===== config.mk =====
export PLATFORM = ihp-sg13g2
export DESIGN_NAME = cursor_engine_flat
export DESIGN_NICKNAME = d
export VERILOG_FILES = /design/src/rtl/cursor_engine_if.sv /design/src/rtl/cursor_engine.sv /design/src/flat_wrapper.sv
export SDC_FILE = /design/constraint.sdc
export NUM_CORES = 1
export LEC_CHECK = 0
export ABC_AREA = 1
export BUFFER_PORTS_ARGS = -buffer_cell sg13g2_buf_4
export CAP_MARGIN = 10
export CORE_UTILIZATION = 57
export CTS_CLUSTER_DIAMETER = 100
export CTS_CLUSTER_SIZE = 8
export DETAILED_ROUTE_END_ITERATION = 16
export PLACE_DENSITY = 0.8
export SLEW_MARGIN = 25
export SYNTH_ARGS = -nofsm -noshare
export SYNTH_HDL_FRONTEND = slang
export SYNTH_SLANG_ARGS = --single-unit

===== constraint.sdc =====
create_clock -name clk -period 2.57 [get_ports clk]
set_clock_uncertainty 0.15 [all_clocks]
set_input_delay 0.257 -clock clk [delete_from_list [all_inputs] [get_ports clk]]
set_output_delay 0.257 -clock clk [all_outputs]
set_load 0.02 [all_outputs]

===== src/rtl/cursor_engine_if.sv =====
// rtl/cursor_engine_if.sv - command, cursor and scroll-request bundle for cursor_engine
// Ports:
//   master: decoder/scroller side; drives commands, mode bits, margins and scroll_ready
//   slave : cursor_engine side; drives cmd_ready, cursor state and the scroll request
interface cursor_engine_if #(
  parameter int W = 8
);
  logic         cmd_valid;
  logic         cmd_ready;
  logic [4:0]   cmd_op;
  logic [W-1:0] cmd_p1;
  logic [W-1:0] cmd_p2;
  logic         origin_mode;
  logic         auto_wrap;
  logic         lf_newline;
  logic [W-1:0] scroll_top;
  logic [W-1:0] scroll_bottom;
  logic [W-1:0] cur_row;
  logic [W-1:0] cur_col;
  logic         wrap_pending;
  logic         scroll_valid;
  logic         scroll_ready;
  logic         scroll_dir;
  logic [W-1:0] scroll_step;
  logic [W-1:0] scroll_lo;
  logic [W-1:0] scroll_hi;

  modport master (
    output cmd_valid, cmd_op, cmd_p1, cmd_p2, origin_mode, auto_wrap, lf_newline,
           scroll_top, scroll_bottom, scroll_ready,
    input  cmd_ready, cur_row, cur_col, wrap_pending, scroll_valid, scroll_dir,
           scroll_step, scroll_lo, scroll_hi
  );

  modport slave (
    input  cmd_valid, cmd_op, cmd_p1, cmd_p2, origin_mode, auto_wrap, lf_newline,
           scroll_top, scroll_bottom, scroll_ready,
    output cmd_ready, cur_row, cur_col, wrap_pending, scroll_valid, scroll_dir,
           scroll_step, scroll_lo, scroll_hi
  );
endinterface


===== src/rtl/cursor_engine.sv =====
// rtl/cursor_engine.sv - console cursor engine: position, tab stops, save slot, deferred wrap, scroll requests
// Ports:
//   clk   : clock
//   rst_n : asynchronous active-low reset
//   bus   : cursor_engine_if slave (command handshake, mode bits, margins,
//           cursor outputs, scroll request handshake)
module cursor_engine #(
  parameter int COLS  = 80,
  parameter int LINES = 30,
  parameter int W     = 8,
  parameter int TAB   = 8
) (
  input  logic            clk,
  input  logic            rst_n,
  cursor_engine_if.slave  bus
);
  typedef logic [W:0]   wide_t;
  typedef logic [W-1:0] coord_t;
  typedef enum logic [1:0] {IDLE, TAB_SCAN, SCROLL_WAIT} state_t;

  localparam int     CW       = (COLS > 1) ? $clog2(COLS) : 1;
  localparam wide_t  COL_MAX  = wide_t'(COLS - 1);
  localparam wide_t  ROW_MAX  = wide_t'(LINES - 1);
  localparam coord_t COL_LAST = coord_t'(COLS - 1);

  localparam logic [4:0] OP_CUP = 5'd0,  OP_CUF = 5'd1,  OP_CUB = 5'd2,  OP_CUD = 5'd3,
                         OP_CUU = 5'd4,  OP_CHA = 5'd5,  OP_VPA = 5'd6,  OP_IND = 5'd7,
                         OP_RI  = 5'd8,  OP_NEL = 5'd9,  OP_HTS = 5'd10, OP_TBC = 5'd11,
                         OP_CHT = 5'd12, OP_CBT = 5'd13, OP_DECSC = 5'd14, OP_DECRC = 5'd15,
                         OP_DECSTBM = 5'd16, OP_PRINT = 5'd17, OP_LF = 5'd18, OP_CR = 5'd19,
                         OP_BS = 5'd20, OP_HT = 5'd21;

  function automatic wide_t wmin(input wide_t a, input wide_t b);
    return (a < b) ? a : b;
  endfunction

  state_t          state;
  coord_t          row_q, col_q, sv_row, sv_col, tab_cnt;
  logic            wrap_q, sv_wrap, tab_back;
  logic [COLS-1:0] tabs;
  logic            sc_valid, sc_dir;
  coord_t          sc_step, sc_lo, sc_hi;

  logic   accept, at_bot, at_top, in_margin, ind_op, raise_up, raise_dn, tab_hit;
  wide_t  row_w, col_w, top_w, bot_w, pn, pl, pc, org, rmax, vlo, vhi, cup_row;
  coord_t ind_row, nxt_col;

  assign bus.cmd_ready    = (state == IDLE) && !sc_valid;
  assign bus.cur_row      = row_q;
  assign bus.cur_col      = col_q;
  assign bus.wrap_pending = wrap_q;
  assign bus.scroll_valid = sc_valid;
  assign bus.scroll_dir   = sc_dir;
  assign bus.scroll_step  = sc_step;
  assign bus.scroll_lo    = sc_lo;
  assign bus.scroll_hi    = sc_hi;

  assign accept = bus.cmd_valid && bus.cmd_ready;

  // All arithmetic is one bit wider than the coordinates so sums saturate instead of wrapping.
  assign row_w = {1'b0, row_q};
  assign col_w = {1'b0, col_q};
  assign top_w = {1'b0, bus.scroll_top};
  assign bot_w = {1'b0, bus.scroll_bottom};
  assign pn    = {1'b0, (bus.cmd_p1 != '0) ? bus.cmd_p1 : coord_t'(1)};
  assign pl    = (bus.cmd_p1 != '0) ? {1'b0, bus.cmd_p1 - 1'b1} : '0;
  assign pc    = (bus.cmd_p2 != '0) ? {1'b0, bus.cmd_p2 - 1'b1} : '0;
  assign org   = bus.origin_mode ? top_w : '0;
  assign rmax  = bus.origin_mode ? bot_w : ROW_MAX;
  assign cup_row = wmin(org + pl, rmax);

  // Vertical relative moves are confined to the margins only while the cursor is inside them.
  assign in_margin = (row_q >= bus.scroll_top) && (row_q <= bus.scroll_bottom);
  assign vlo       = in_margin ? top_w : '0;
  assign vhi       = in_margin ? bot_w : ROW_MAX;

  assign at_bot  = (row_q == bus.scroll_bottom);
  assign at_top  = (row_q == bus.scroll_top);
  assign ind_row = at_bot ? row_q : coord_t'(wmin(row_w + 1'b1, ROW_MAX));

  // A wrapped PRINT performs an implicit index, so it can scroll too.
  assign ind_op   = (bus.cmd_op == OP_IND) || (bus.cmd_op == OP_LF) || (bus.cmd_op == OP_NEL) ||
                    ((bus.cmd_op == OP_PRINT) && wrap_q && bus.auto_wrap);
  assign raise_up = ind_op && at_bot;
  assign raise_dn = (bus.cmd_op == OP_RI) && at_top;

  assign nxt_col = tab_back ? col_q - 1'b1 : col_q + 1'b1;
  assign tab_hit = tabs[CW'(nxt_col)];

  always_ff @(posedge clk or negedge rst_n) begin
    if (!rst_n) begin
      state    <= IDLE;
      row_q    <= '0;
      col_q    <= '0;
      wrap_q   <= 1'b0;
      sv_row   <= '0;
      sv_col   <= '0;
      sv_wrap  <= 1'b0;
      tab_cnt  <= '0;
      tab_back <= 1'b0;
      sc_valid <= 1'b0;
      sc_dir   <= 1'b0;
      sc_step  <= '0;
      sc_lo    <= '0;
      sc_hi    <= '0;
      for (int c = 0; c < COLS; c++) tabs[c] <= ((c % TAB) == 0) && (c != 0);
    end else begin
      case (state)
        IDLE: begin
          if (accept) begin
            if (bus.cmd_op != OP_PRINT && bus.cmd_op != OP_DECSC) wrap_q <= 1'b0;
            case (bus.cmd_op)
              OP_CUP: begin
                row_q <= coord_t'(cup_row);
                col_q <= coord_t'(wmin(pc, COL_MAX));
              end
              OP_CUF: col_q <= coord_t'(wmin(col_w + pn, COL_MAX));
              OP_CUB: col_q <= (col_w < pn) ? '0 : coord_t'(col_w - pn);
              OP_CUD: row_q <= coord_t'(wmin(row_w + pn, vhi));
              OP_CUU: row_q <= (row_w < vlo + pn) ? coord_t'(vlo) : coord_t'(row_w - pn);
              OP_CHA: col_q <= coord_t'(wmin(pl, COL_MAX));
              OP_VPA: row_q <= coord_t'(cup_row);
              OP_IND: row_q <= ind_row;
              OP_RI:  if (!at_top) row_q <= (row_q == '0) ? '0 : row_q - 1'b1;
              OP_NEL: begin
                row_q <= ind_row;
                col_q <= '0;
              end
              OP_LF: begin
                row_q <= ind_row;
                if (bus.lf_newline) col_q <= '0;
              end
              OP_HTS: tabs[CW'(col_q)] <= 1'b1;
              OP_TBC: begin
                if (bus.cmd_p1 == coord_t'(0))      tabs[CW'(col_q)] <= 1'b0;
                else if (bus.cmd_p1 == coord_t'(3)) tabs <= '0;
              end
              OP_HT: begin
                tab_back <= 1'b0;
                tab_cnt  <= coord_t'(1);
                state    <= TAB_SCAN;
              end
              OP_CHT: begin
                tab_back <= 1'b0;
                tab_cnt  <= coord_t'(pn);
                state    <= TAB_SCAN;
              end
              OP_CBT: begin
                tab_back <= 1'b1;
                tab_cnt  <= coord_t'(pn);
                state    <= TAB_SCAN;
              end
              OP_DECSC: begin
                sv_row  <= row_q;
                sv_col  <= col_q;
                sv_wrap <= wrap_q;
              end
              OP_DECRC: begin
                row_q  <= sv_row;
                col_q  <= sv_col;
                wrap_q <= sv_wrap;
              end
              // New margins only show up on scroll_top next cycle, so the home row comes from p1.
              OP_DECSTBM: begin
                row_q <= bus.origin_mode ? coord_t'(wmin(pl, ROW_MAX)) : '0;
                col_q <= '0;
              end
              OP_PRINT: begin
                if (wrap_q && bus.auto_wrap) begin
                  col_q  <= coord_t'(1);
                  row_q  <= ind_row;
                  wrap_q <= 1'b0;
                end else if (col_q < COL_LAST) begin
                  col_q <= col_q + 1'b1;
                end else if (bus.auto_wrap) begin
                  wrap_q <= 1'b1;
                end
              end
              OP_CR: col_q <= '0;
              OP_BS: if (col_q != '0) col_q <= col_q - 1'b1;
              default: ;
            endcase
            if (raise_up || raise_dn) begin
              sc_valid <= 1'b1;
              sc_dir   <= raise_dn;
              sc_step  <= coord_t'(1);
              sc_lo    <= bus.scroll_top;
              sc_hi    <= bus.scroll_bottom;
              state    <= SCROLL_WAIT;
            end
          end
        end
        // One column per cycle; the cycle that sees the stop condition returns to IDLE.
        TAB_SCAN: begin
          if (tab_cnt == '0 || (tab_back ? (col_q == '0) : (col_q == COL_LAST))) begin
            state <= IDLE;
          end else begin
            col_q <= nxt_col;
            if (tab_hit) tab_cnt <= tab_cnt - 1'b1;
          end
        end
        SCROLL_WAIT: begin
          if (bus.scroll_ready) begin
            sc_valid <= 1'b0;
            state    <= IDLE;
          end
        end
        default: state <= IDLE;
      endcase
    end
  end
endmodule


===== src/flat_wrapper.sv =====
// flat-port wrapper written by rule: the top's interface ports become plain ports
module cursor_engine_flat 
#(
  parameter int COLS  = 80,
  parameter int LINES = 30,
  parameter int W     = 8,
  parameter int TAB   = 8
)
  (clk, rst_n, bus_cmd_valid, bus_cmd_op, bus_cmd_p1, bus_cmd_p2, bus_origin_mode, bus_auto_wrap, bus_lf_newline, bus_scroll_top, bus_scroll_bottom, bus_scroll_ready, bus_cmd_ready, bus_cur_row, bus_cur_col, bus_wrap_pending, bus_scroll_valid, bus_scroll_dir, bus_scroll_step, bus_scroll_lo, bus_scroll_hi);
  cursor_engine_if #(.W(W)) bus_i ();
  input  logic clk;
  input  logic rst_n;
  input wire logic [$bits(bus_i.cmd_valid)-1:0] bus_cmd_valid;
  input wire logic [$bits(bus_i.cmd_op)-1:0] bus_cmd_op;
  input wire logic [$bits(bus_i.cmd_p1)-1:0] bus_cmd_p1;
  input wire logic [$bits(bus_i.cmd_p2)-1:0] bus_cmd_p2;
  input wire logic [$bits(bus_i.origin_mode)-1:0] bus_origin_mode;
  input wire logic [$bits(bus_i.auto_wrap)-1:0] bus_auto_wrap;
  input wire logic [$bits(bus_i.lf_newline)-1:0] bus_lf_newline;
  input wire logic [$bits(bus_i.scroll_top)-1:0] bus_scroll_top;
  input wire logic [$bits(bus_i.scroll_bottom)-1:0] bus_scroll_bottom;
  input wire logic [$bits(bus_i.scroll_ready)-1:0] bus_scroll_ready;
  output wire logic [$bits(bus_i.cmd_ready)-1:0] bus_cmd_ready;
  output wire logic [$bits(bus_i.cur_row)-1:0] bus_cur_row;
  output wire logic [$bits(bus_i.cur_col)-1:0] bus_cur_col;
  output wire logic [$bits(bus_i.wrap_pending)-1:0] bus_wrap_pending;
  output wire logic [$bits(bus_i.scroll_valid)-1:0] bus_scroll_valid;
  output wire logic [$bits(bus_i.scroll_dir)-1:0] bus_scroll_dir;
  output wire logic [$bits(bus_i.scroll_step)-1:0] bus_scroll_step;
  output wire logic [$bits(bus_i.scroll_lo)-1:0] bus_scroll_lo;
  output wire logic [$bits(bus_i.scroll_hi)-1:0] bus_scroll_hi;
  assign bus_i.cmd_valid = bus_cmd_valid;
  assign bus_i.cmd_op = bus_cmd_op;
  assign bus_i.cmd_p1 = bus_cmd_p1;
  assign bus_i.cmd_p2 = bus_cmd_p2;
  assign bus_i.origin_mode = bus_origin_mode;
  assign bus_i.auto_wrap = bus_auto_wrap;
  assign bus_i.lf_newline = bus_lf_newline;
  assign bus_i.scroll_top = bus_scroll_top;
  assign bus_i.scroll_bottom = bus_scroll_bottom;
  assign bus_i.scroll_ready = bus_scroll_ready;
  assign bus_cmd_ready = bus_i.cmd_ready;
  assign bus_cur_row = bus_i.cur_row;
  assign bus_cur_col = bus_i.cur_col;
  assign bus_wrap_pending = bus_i.wrap_pending;
  assign bus_scroll_valid = bus_i.scroll_valid;
  assign bus_scroll_dir = bus_i.scroll_dir;
  assign bus_scroll_step = bus_i.scroll_step;
  assign bus_scroll_lo = bus_i.scroll_lo;
  assign bus_scroll_hi = bus_i.scroll_hi;
  cursor_engine #(.COLS(COLS), .LINES(LINES), .W(W), .TAB(TAB)) u_core (.clk(clk), .rst_n(rst_n), .bus(bus_i));
endmodule

==> impl_metrics.py, run 1 <==
metrics = {
    "yosys": {
        "yosysTopAreaCell": "dfrbpq_1",
        "dominantRegCellSynth": "dfrbpq_1",
        "synthTopCellsByCount": "266 x nand2_1, 232 x nor2_1, 222 x inv_1",
        "synth.ff_latch_count": 144,
        "syn_inst": 1877,
        "yosysWarningCount": 1,
        "synth_area_leaders": "dfrbpq_1 32%, o21ai_1 9.1%, nand2_1 8.8%",
        "synth.top_cell.area_share_pct": 32.0,
        "synth.most_common_cell": "nand2_1",
        "yosysSeqAreaShare_pct": 32.0,
        "syn_area_per_cell_um2": 11.7,
        "ys_types": 37,
        "synth_area_mm2": 0.0220,
    },
    "power": {
        "p_int_mw": 4.98,
        "total_switching_power_mw": 1.14,
        "p_leak_nw": 869,
        "seq_power_share_pct": 48.0,
        "p_clk_share_pct": 44.6,
        "finalPower_mw": 6.13,
        "pwr-share-comb_pct": 7.4,
        "peakVddDrop_uv": 12200,
        "power_density_mw_per_mm2": 231,
        "netSwitchingFraction_pct": 18.7,
    },
    "timing": {
        "setup_slack_ns": -0.317,
        "fin_hold_ws_ns": 0.0389,
        "rsz0062_at_grt": "true",
        "setup-tns-final_ns": -2.30,
        "setup_viol": 8,
        "fmax_mhz": 346,
        "period_share_pct": 112,
        "worst_pin_slew_ns": 0.488,
        "hold_viol_final": 0,
        "slew_headroom_pct": 80.5,
        "finalCriticalPeriod_ns": 2.89,
        "finalMaxSlewViolations": 0,
        "drv_fanout": 1,
    },
    "routing": {
        "drtIter0Drc": 1271,
        "routedWlPerCell_um": 26.7,
        "vias": 14500,
        "totalWireLength_um": 60500,
        "firstDrtPassIters": 5,
        "drtAntennaViolNets": 0,
        "vias_per_cell": 6.42,
        "drc": 0,
    },
    "cts": {
        "cts_sinks": 144,
        "tritoncts": "done",
        "htreeDepth": 5,
        "clk_pin_slew_worst_paths_ns": 0.03,
        "clockBufferDepth": 3,
        "cts_root_buf": "buf_8",
        "clkLatencyLatePin_ns": 0.37,
        "cts-buffers-inserted": 49,
    },
    "hold_path": {
        "hold_class": "primary input to flip-flop",
    },
    "run_status": {
        "violations": "max-fanout violations, negative setup slack",
        "status": "finished, violations left",
    },
    "finish": {
        "layout.nets": 2295,
        "diodes": 0,
        "drive_above_1_share_pct": 12.7,
        "area_delta_synth_final_pct": 20.5,
    },
    "worst_setup_path": {
        "slowest_stage": "dfrbpq_2",
        "crit_type": "flip-flop to flip-flop",
        "critPathMaxFanout": 6,
        "crit_path_frequent_cell": "nand2_2",
        "cp-start-kind": "flip-flop",
        "max_stage_delay_ns": 0.23,
        "worst_ep_arrival_time_ns": 2.98,
        "end_kind": "flip-flop",
        "crit_required_ns": 2.67,
    },
    "placed_design": {
        "gp_congestion": 0.557,
        "port_buffers": 80,
        "hpwl_um": 47300,
    },
    "grt": {
        "grt_antenna_before_repair": 0,
        "grt_pass1_wl_um": 93600,
        "grt_usage_pct": 14.7,
        "grt_pass1_vias": 13900,
        "grt.overflow.total": 0,
        "grt_max_degree": 17,
    },
    "floorplanning": {
        "die_y_um": 232,
        "io_pins": 88,
        "die_w_um": 232,
        "core-area_mm2": 0.0378,
        "taps": 0,
        "dieArea_mm2": 0.0536,
        "initial_core_util_pct": 58.2,
        "num_rows": 51,
    },
    "run": {
        "max_cap_violations": 0,
    },
}
-- cell usage in the layout (no fill, tap or decap), types with 7 or more instances in the layout --
master / instances
a22oi_1: 37
o21ai_1: 220
nand4_1: 10
nand2b_1: 61
dfrbpq_1: 137
a221oi_1: 8
nand2_2: 55
nor2b_1: 26
tielo: 7
buf_2: 29
nor2_2: 13
nor3_2: 7
buf_8: 37
a21oi_2: 12
nand2_1: 243
xor2_1: 15
inv_1: 235
nand3_1: 119
nor2_1: 228
dfrbpq_2: 7
a21oi_1: 193
nor3_1: 35
buf_1: 319
buf_4: 92
xnor2_1: 51
buf_16: 16
-- worst max-delay path: cells and delay by family (launching register included) --
family	cells	cell delay [ns]
compound gates	1	0.11
buf+inv	2	0.20
flops	1	0.23
xor+xnor	2	0.30
simple gates	25	1.76
-- state kept, by name, indices dropped and copies added, names as in the netlist --
name,flops
u_core.bus.scroll_hi,8
u_core.tabs,80
u_core.tab_cnt,8
u_core.sv_wrap,1
u_core.sv_row,8
u_core.bus.scroll_lo,8
u_core.bus.cur_row,8
u_core.state,2
u_core.bus.cur_col,8
u_core.bus.scroll_valid,1
u_core.bus.scroll_dir,1
u_core.bus.scroll_step,1
u_core.sv_col,8
u_core.bus.wrap_pending,1
u_core.tab_back,1
-- power by group through the flow --
stage | Sequential, mW | Clock [mW] | Combinational, mW
6_report | 2.94 | 2.74 | 0.451
5_1_grt | 2.94 | 2.85 | 0.489
4_1_cts | 2.94 | 2.73 | 0.433
3_5_place_dp | 2.97 | 0 | 0.418
3_3_place_gp | 2.97 | 0 | 0.407
2_1_floorplan | 2.97 | 0 | 0.256
-- area by class of cell --
type | count | area (um^2)
Clock inverter | 16 | 87.1
Clock buffer | 49 | 1500
Timing Repair Buffer | 450 | 4110
Inverter | 233 | 1340
Tie cell | 7 | 50.8
Fill cell | 1908 | 11300
Multi-Input combinational cell | 1366 | 12400
Sequential cell | 144 | 7070
-- through the flow --
| stage | worst slack [ns] | cell area (um^2) | instances | utilization [%] |
|---|---|---|---|---|
| CTS | -0.0929 | 26300 | 2254 | 69.5 |
| floorplan | 0.00855 | 22100 | 1883 | - |
| global route | -0.491 | 26500 | 2265 | 70.1 |
| global placement | -0.242 | 24300 | 2149 | 64.2 |
| finish | -0.317 | 26500 | 2265 | 70.1 |
| detailed placement | -0.390 | 24300 | 2149 | 64.2 |
-- worst paths after layout --
| path | to | slack [ns] | depth (start not counted) | from |
|---|---|---|---|---|
| max in group asynchronous | u_core.tabs[35]$_DFFE_PN0P_ | 1.51 | 4 | rst_n |
| min in group asynchronous | u_core.tabs[63]$_DFFE_PN0P_ | 0.14 | 2 | rst_n |
| setup reg to reg | u_core.bus.cur_row[2]$_DFFE_PN0P_ | -0.32 | 30 | u_core.bus.cur_row[2]$_DFFE_PN0P_ |
| hold reg to reg | u_core.tabs[60]$_DFFE_PN0P_ | 0.14 | 2 | u_core.tabs[60]$_DFFE_PN0P_ |
| setup / recovery | u_core.bus.cur_row[2]$_DFFE_PN0P_ | -0.32 | 30 | u_core.bus.cur_row[2]$_DFFE_PN0P_ |
| hold / removal | u_core.bus.scroll_hi[1]$_DFFE_PN0P_ | 0.04 | 4 | bus_scroll_bottom[1] |
-- kinds of logic (layout without fill, tap and decap cells) --
group	after synthesis	after routing	synth area share [%]
simple gates	818	818	30.5
compound gates	476	476	20.4
buf+inv	366	748	12.2
flops	144	144	32.0
xor+xnor	66	66	4.35
mux	6	6	0.494
other cells	1	7	0.0329
-- routing by layer --
metal	global-route usage (%)	vias to the layer above	wire (um)
Metal5	0.314	-	501
Metal1	-	6954	-
Metal4	0.600	47	5670
Metal2	33.8	6588	25800
Metal3	24.9	950	28600
-- what timing repair did --
item,4_1_cts,5_1_grt
pin swaps,13,27
setup buffers,34,14
endpoints found under the setup margin,8,40
hold endpoints to repair,6,0
gates resized for setup,18,40
hold buffers,6,0
Note: power is estimated with default switching activity, not from simulation.
==> inputs of run 2 (changes only) <==
Settings changed: GPL_ROUTABILITY_DRIVEN set to 1, SKIP_LAST_GASP set to 1.
==> impl_metrics.py, run 2 (synthesized netlist as in run 1, its figures left out) <==
metrics = {
    "power": {
        "seq_power_share_pct": 48.0,
        "p_leak_nw": 869,
        "peakVddDrop_uv": 12200,
        "pwr-share-comb_pct": 7.4,
        "p_int_mw": 4.98,
        "p_clk_share_pct": 44.7,
        "netSwitchingFraction_pct": 18.8,
        "total_switching_power_mw": 1.15,
        "power_density_mw_per_mm2": 231,
    },
    "finish": {
        "largest_reg_flops": 80,
        "largest-register": "u_core.tabs",
        "final_cell_mix": "319 x buf_1, 244 x nand2_1, 236 x inv_1, 228 x nor2_1, 220 x o21ai_1",
        "stdcell_count": 2265,
        "layout.nets": 2295,
        "area_delta_synth_final_pct": 20.5,
        "drive_above_1_share_pct": 12.6,
        "fillers": 1905,
        "diodes": 0,
        "layout.cells.most_common": "buf_1",
    },
    "floorplanning": {
        "taps": 0,
        "num_rows": 51,
        "die_y_um": 232,
        "io_pins": 88,
        "die_w_um": 232,
        "core-area_mm2": 0.0378,
        "dieArea_mm2": 0.0536,
        "initial_core_util_pct": 58.2,
    },
    "grt": {
        "grt_pass1_wl_um": 93600,
        "grt_max_degree": 17,
        "grt_antenna_before_repair": 0,
        "grt_pass1_vias": 13900,
        "grt_usage_pct": 14.7,
        "grt.overflow.total": 0,
    },
    "routing": {
        "drtAntennaViolNets": 0,
        "vias_per_cell": 6.44,
        "routedWlPerCell_um": 26.8,
        "firstDrtPassIters": 5,
        "drtIter0Drc": 1400,
        "vias": 14600,
        "totalWireLength_um": 60700,
        "drc": 0,
    },
    "worst_setup_path": {
        "crit_path_frequent_cell": "nand2_2",
        "crit_required_ns": 2.67,
        "worst_ep_arrival_time_ns": 3.00,
        "slowest_stage": "dfrbpq_2",
        "max_stage_delay_ns": 0.22,
        "cp-start-kind": "flip-flop",
        "end_kind": "flip-flop",
        "crit_type": "flip-flop to flip-flop",
        "critPathMaxFanout": 6,
    },
    "timing": {
        "fin_hold_ws_ns": 0.0405,
        "hold_viol_final": 0,
        "finalMaxSlewViolations": 0,
        "rsz0062_at_grt": "true",
        "setup_slack_ns": -0.333,
        "drv_fanout": 1,
        "fmax_mhz": 345,
        "period_share_pct": 113,
        "worst_pin_slew_ns": 0.502,
        "finalCriticalPeriod_ns": 2.90,
        "slew_headroom_pct": 80.0,
        "setup_viol": 8,
    },
    "cts": {
        "htreeDepth": 5,
        "cts_root_buf": "buf_8",
        "clk_pin_slew_worst_paths_ns": 0.03,
        "clkLatencyLatePin_ns": 0.37,
        "tritoncts": "done",
        "cts_sinks": 144,
        "cts-buffers-inserted": 49,
        "clockBufferDepth": 3,
    },
    "run": {
        "max_cap_violations": 0,
    },
    "placed_design": {
        "placed_cells": 2149,
        "gp_congestion": 0.557,
        "port_buffers": 80,
        "hpwl_um": 47300,
    },
    "hold_path": {
        "hold_class": "primary input to flip-flop",
    },
    "run_status": {
        "status": "finished, violations left",
        "violations": "max-fanout violations, negative setup slack",
    },
}
[run 2: changes by cell type in the layout (fill, tap and decap cells not counted)]
cell     delta
inv_1       +1
inv_2       -1
nand2_1     +1
nand2_2     -1
[run 2: per-layer routing]
layer / wire length (um) / track usage [%] / vias up
Metal5: 576 / 0.314 / -
Metal4: 5690 / 0.600 / 46
Metal3: 28600 / 24.9 / 1004
Metal1: - / - / 6966
Metal2: 25800 / 33.8 / 6573
[run 2: critical path, delay by kind of cell, from the launching register on]
family	cells	cell delay, ns
simple gates	23	1.84
xor+xnor	2	0.25
flops	1	0.22
buf+inv	2	0.21
compound gates	1	0.09
[run 2: area by class of cell]
| cell class | count | area (um^2) | area share, % |
|---|---|---|---|
| multi-input combinational | 1366 | 12400 | 46.7 |
| sequential | 144 | 7070 | 26.6 |
| timing repair buffer | 450 | 4110 | 15.5 |
| clock buffer | 49 | 1500 | 5.67 |
| inverter | 233 | 1340 | 5.03 |
| clock inverter | 16 | 87.1 | 0.328 |
| tie | 7 | 50.8 | 0.191 |
[run 2: final timing paths]
check	from	endpoint	slack, ns	cells past startpoint
setup reg to reg	u_core.bus.cur_row[6]$_DFFE_PN0P_	u_core.bus.cur_row[0]$_DFFE_PN0P_	-0.33	28
hold / removal	bus_scroll_bottom[5]	u_core.bus.scroll_hi[5]$_DFFE_PN0P_	0.04	4
hold reg to reg	u_core.tabs[18]$_DFFE_PN0P_	u_core.tabs[18]$_DFFE_PN0P_	0.14	2
min in group asynchronous	rst_n	u_core.tabs[63]$_DFFE_PN0P_	0.14	2
setup / recovery	u_core.bus.cur_row[6]$_DFFE_PN0P_	u_core.bus.cur_row[0]$_DFFE_PN0P_	-0.33	28
max in group asynchronous	rst_n	u_core.tabs[26]$_DFFE_PN0P_	1.49	4
[run 2: repair_timing]
item,CTS,global route
gates cloned,0,0
hold buffers,6,0
pin swaps,13,27
resized for setup,17,39
setup buffers,34,13
endpoints found under the hold margin,6,0
endpoints found under the setup margin,8,40
[run 2: power groups by stage]
stage	Combinational (mW)	Sequential (mW)	Clock, mW
4_1_cts	0.433	2.94	2.73
6_report	0.453	2.94	2.74
2_1_floorplan	0.256	2.97	0
3_5_place_dp	0.418	2.97	0
5_1_grt	0.489	2.94	2.84
3_3_place_gp	0.407	2.97	0
[run 2: metrics by stage]
step | cell area [um^2] | setup TNS [ns] | setup slack, ns | utilization (%) | total power, mW
final | 26500 | -2.40 | -0.333 | 70.1 | 6.14
after global routing | 26500 | -3.79 | -0.500 | 70.1 | 6.27
after CTS | 26300 | -0.580 | -0.0929 | 69.5 | 6.10
after detailed placement | 24300 | -3.45 | -0.390 | 64.2 | 3.38
after global placement | 24300 | -1.66 | -0.242 | 64.2 | 3.37
after floorplan | 22100 | 0 | 0.00855 | - | 3.23
==> inputs of run 3 (changes only) <==
Settings changed: CORE_MARGIN set to 18, CORE_UTILIZATION 57 to 49, PLACE_DENSITY 0.8 to 0.7.
==> impl_metrics.py, run 3 (synthesized netlist as in run 1, its figures left out) <==
metrics = {
    "finish": {
        "final_cell_mix": "280 x buf_1, 257 x nand2_1, 236 x inv_1, 228 x nor2_1, 220 x o21ai_1",
        "largest_reg_flops": 80,
        "multi_input_area_mm2": 0.0123,
        "fillers": 2534,
        "diodes": 0,
        "seqCellArea_mm2": 0.00706,
        "drive_above_1_share_pct": 12.2,
        "stdcell_count": 2228,
        "area_delta_synth_final_pct": 19.3,
        "finalInstanceArea_mm2": 0.0263,
        "largest-register": "u_core.tabs",
        "layout.nets": 2258,
        "layout.cells.most_common": "buf_1",
        "post-route-util_pct": 59.7,
    },
    "worst_setup_path": {
        "r2r_start": "u_core.bus.cur_row[4]$_DFFE_PN0P_",
        "critPathMaxFanout": 5,
        "crit_path_frequent_cell": "nand2_2",
        "max_stage_delay_ns": 0.23,
        "end_kind": "flip-flop",
        "reg2reg_depth": 29,
        "worst_ep_arrival_time_ns": 2.84,
        "crit_start": "u_core.bus.cur_row[4]$_DFFE_PN0P_",
        "slowest_stage": "dfrbpq_1",
        "crit_required_ns": 2.67,
        "cp-start-kind": "flip-flop",
        "crit_type": "flip-flop to flip-flop",
    },
    "grt": {
        "grt_pass1_wl_um": 91800,
        "grt_pass1_vias": 13500,
        "grt_antenna_before_repair": 0,
        "grt_max_degree": 17,
        "grt_usage_pct": 12.8,
        "grt.overflow.total": 0,
    },
    "cts": {
        "cts-buffers-inserted": 49,
        "clkLatencyLatePin_ns": 0.37,
        "cts_root_buf": "buf_8",
        "htreeDepth": 5,
        "clockBufferDepth": 3,
        "cts_sinks": 144,
        "clk_pin_slew_worst_paths_ns": 0.03,
        "tritoncts": "done",
    },
    "placed_design": {
        "placed_cells": 2132,
        "dp_slack_ns": -0.246,
        "hpwl_um": 48100,
        "gp_congestion": 0.538,
        "port_buffers": 80,
        "placedInstanceArea_mm2": 0.0243,
    },
    "run_status": {
        "violations": "max-fanout violations, negative setup slack",
        "status": "finished, violations left",
    },
    "floorplanning": {
        "taps": 0,
        "num_rows": 55,
        "initial_core_util_pct": 50.1,
        "dieArea_mm2": 0.0615,
        "io_pins": 88,
        "core-area_mm2": 0.0440,
        "die_w_um": 248,
        "die_y_um": 248,
    },
    "timing": {
        "slew_headroom_pct": 76.8,
        "finalMaxSlewViolations": 0,
        "drv_fanout": 1,
        "period_share_pct": 107,
        "hold_viol_final": 0,
        "setup_viol": 8,
        "fin_hold_ws_ns": 0.0262,
        "setup-tns-final_ns": -1.10,
        "rsz0062_at_grt": "true",
        "finalCriticalPeriod_ns": 2.74,
        "fmax_mhz": 365,
        "worst_pin_slew_ns": 0.582,
        "setup_slack_ns": -0.173,
    },
    "routing": {
        "vias_per_cell": 6.21,
        "drc": 0,
        "drtAntennaViolNets": 0,
        "wl_metal3_um": 29400,
        "vias": 13800,
        "firstDrtPassIters": 5,
        "routedWlPerCell_um": 27.0,
        "wl_metal2_um": 26900,
        "drtIter0Drc": 1079,
        "wl_metal4_um": 3590,
        "totalWireLength_um": 60100,
    },
    "hold_path": {
        "whs_path_depth": 3,
        "hold_class": "primary input to flip-flop",
        "hold_start": "bus_scroll_top[0]",
    },
    "power": {
        "power_density_mw_per_mm2": 234,
        "finalPower_mw": 6.15,
        "peakVddDrop_uv": 9110,
        "p_leak_nw": 1240,
    },
    "run": {
        "max_cap_violations": 0,
    },
}
-- run 3: metal layers --
| layer | up-vias | part of all wire [%] | track usage, % |
|---|---|---|---|
| Metal5 | - | 0.16 | 0 |
| Metal2 | 6384 | 45 | 28.6 |
| Metal3 | 552 | 49 | 22.6 |
| Metal1 | 6880 | - | - |
| Metal4 | 13 | 6.0 | 0.439 |
-- run 3: final cells by class --
class	count	share of cell area (%)
Clock buffer	49	5.72
Clock inverter	16	0.331
Inverter	233	5.07
Multi-Input combinational cell	1366	47.0
Sequential cell	144	26.9
Tie cell	7	0.193
Timing Repair Buffer	413	14.9
-- run 3: worst max-delay path: cells and delay by family, from the launching register on --
family / cells / cell delay [ns]
and+or+nand+nor: 25 / 1.82
xor gates and xnor gates: 1 / 0.13
AOI/OAI and AO/OA: 1 / 0.10
DFF: 1 / 0.23
buffers and inverters: 2 / 0.21
-- run 3: repair_timing --
item | 4_1_cts | 5_1_grt
hold endpoints to repair | 7 | 0
hold buffers | 7 | 0
gates resized for setup | 8 | 23
pin swaps | 13 | 21
setup endpoints to repair | 8 | 20
setup buffers | 16 | 9
-- run 3: worst paths after layout --
path / end / slack (ns)
worst max-delay path: u_core.bus.cur_row[2]$_DFFE_PN0P_ / -0.17
worst min-delay path: u_core.bus.scroll_lo[0]$_DFFE_PN0P_ / 0.03
worst max register to register: u_core.bus.cur_row[2]$_DFFE_PN0P_ / -0.17
worst min register to register: u_core.tabs[18]$_DFFE_PN0P_ / 0.13
max in group asynchronous: u_core.bus.scroll_hi[3]$_DFFE_PN0P_ / 1.59
min in group asynchronous: u_core.bus.cur_col[6]$_DFFE_PN0P_ / 0.14
-- run 3: power breakdown --
group / switching [mW] / internal (mW)
clock: 0.894 / 1.86
sequential: 0 / 2.94
combinational: 0.275 / 0.171
total: 1.17 / 4.98
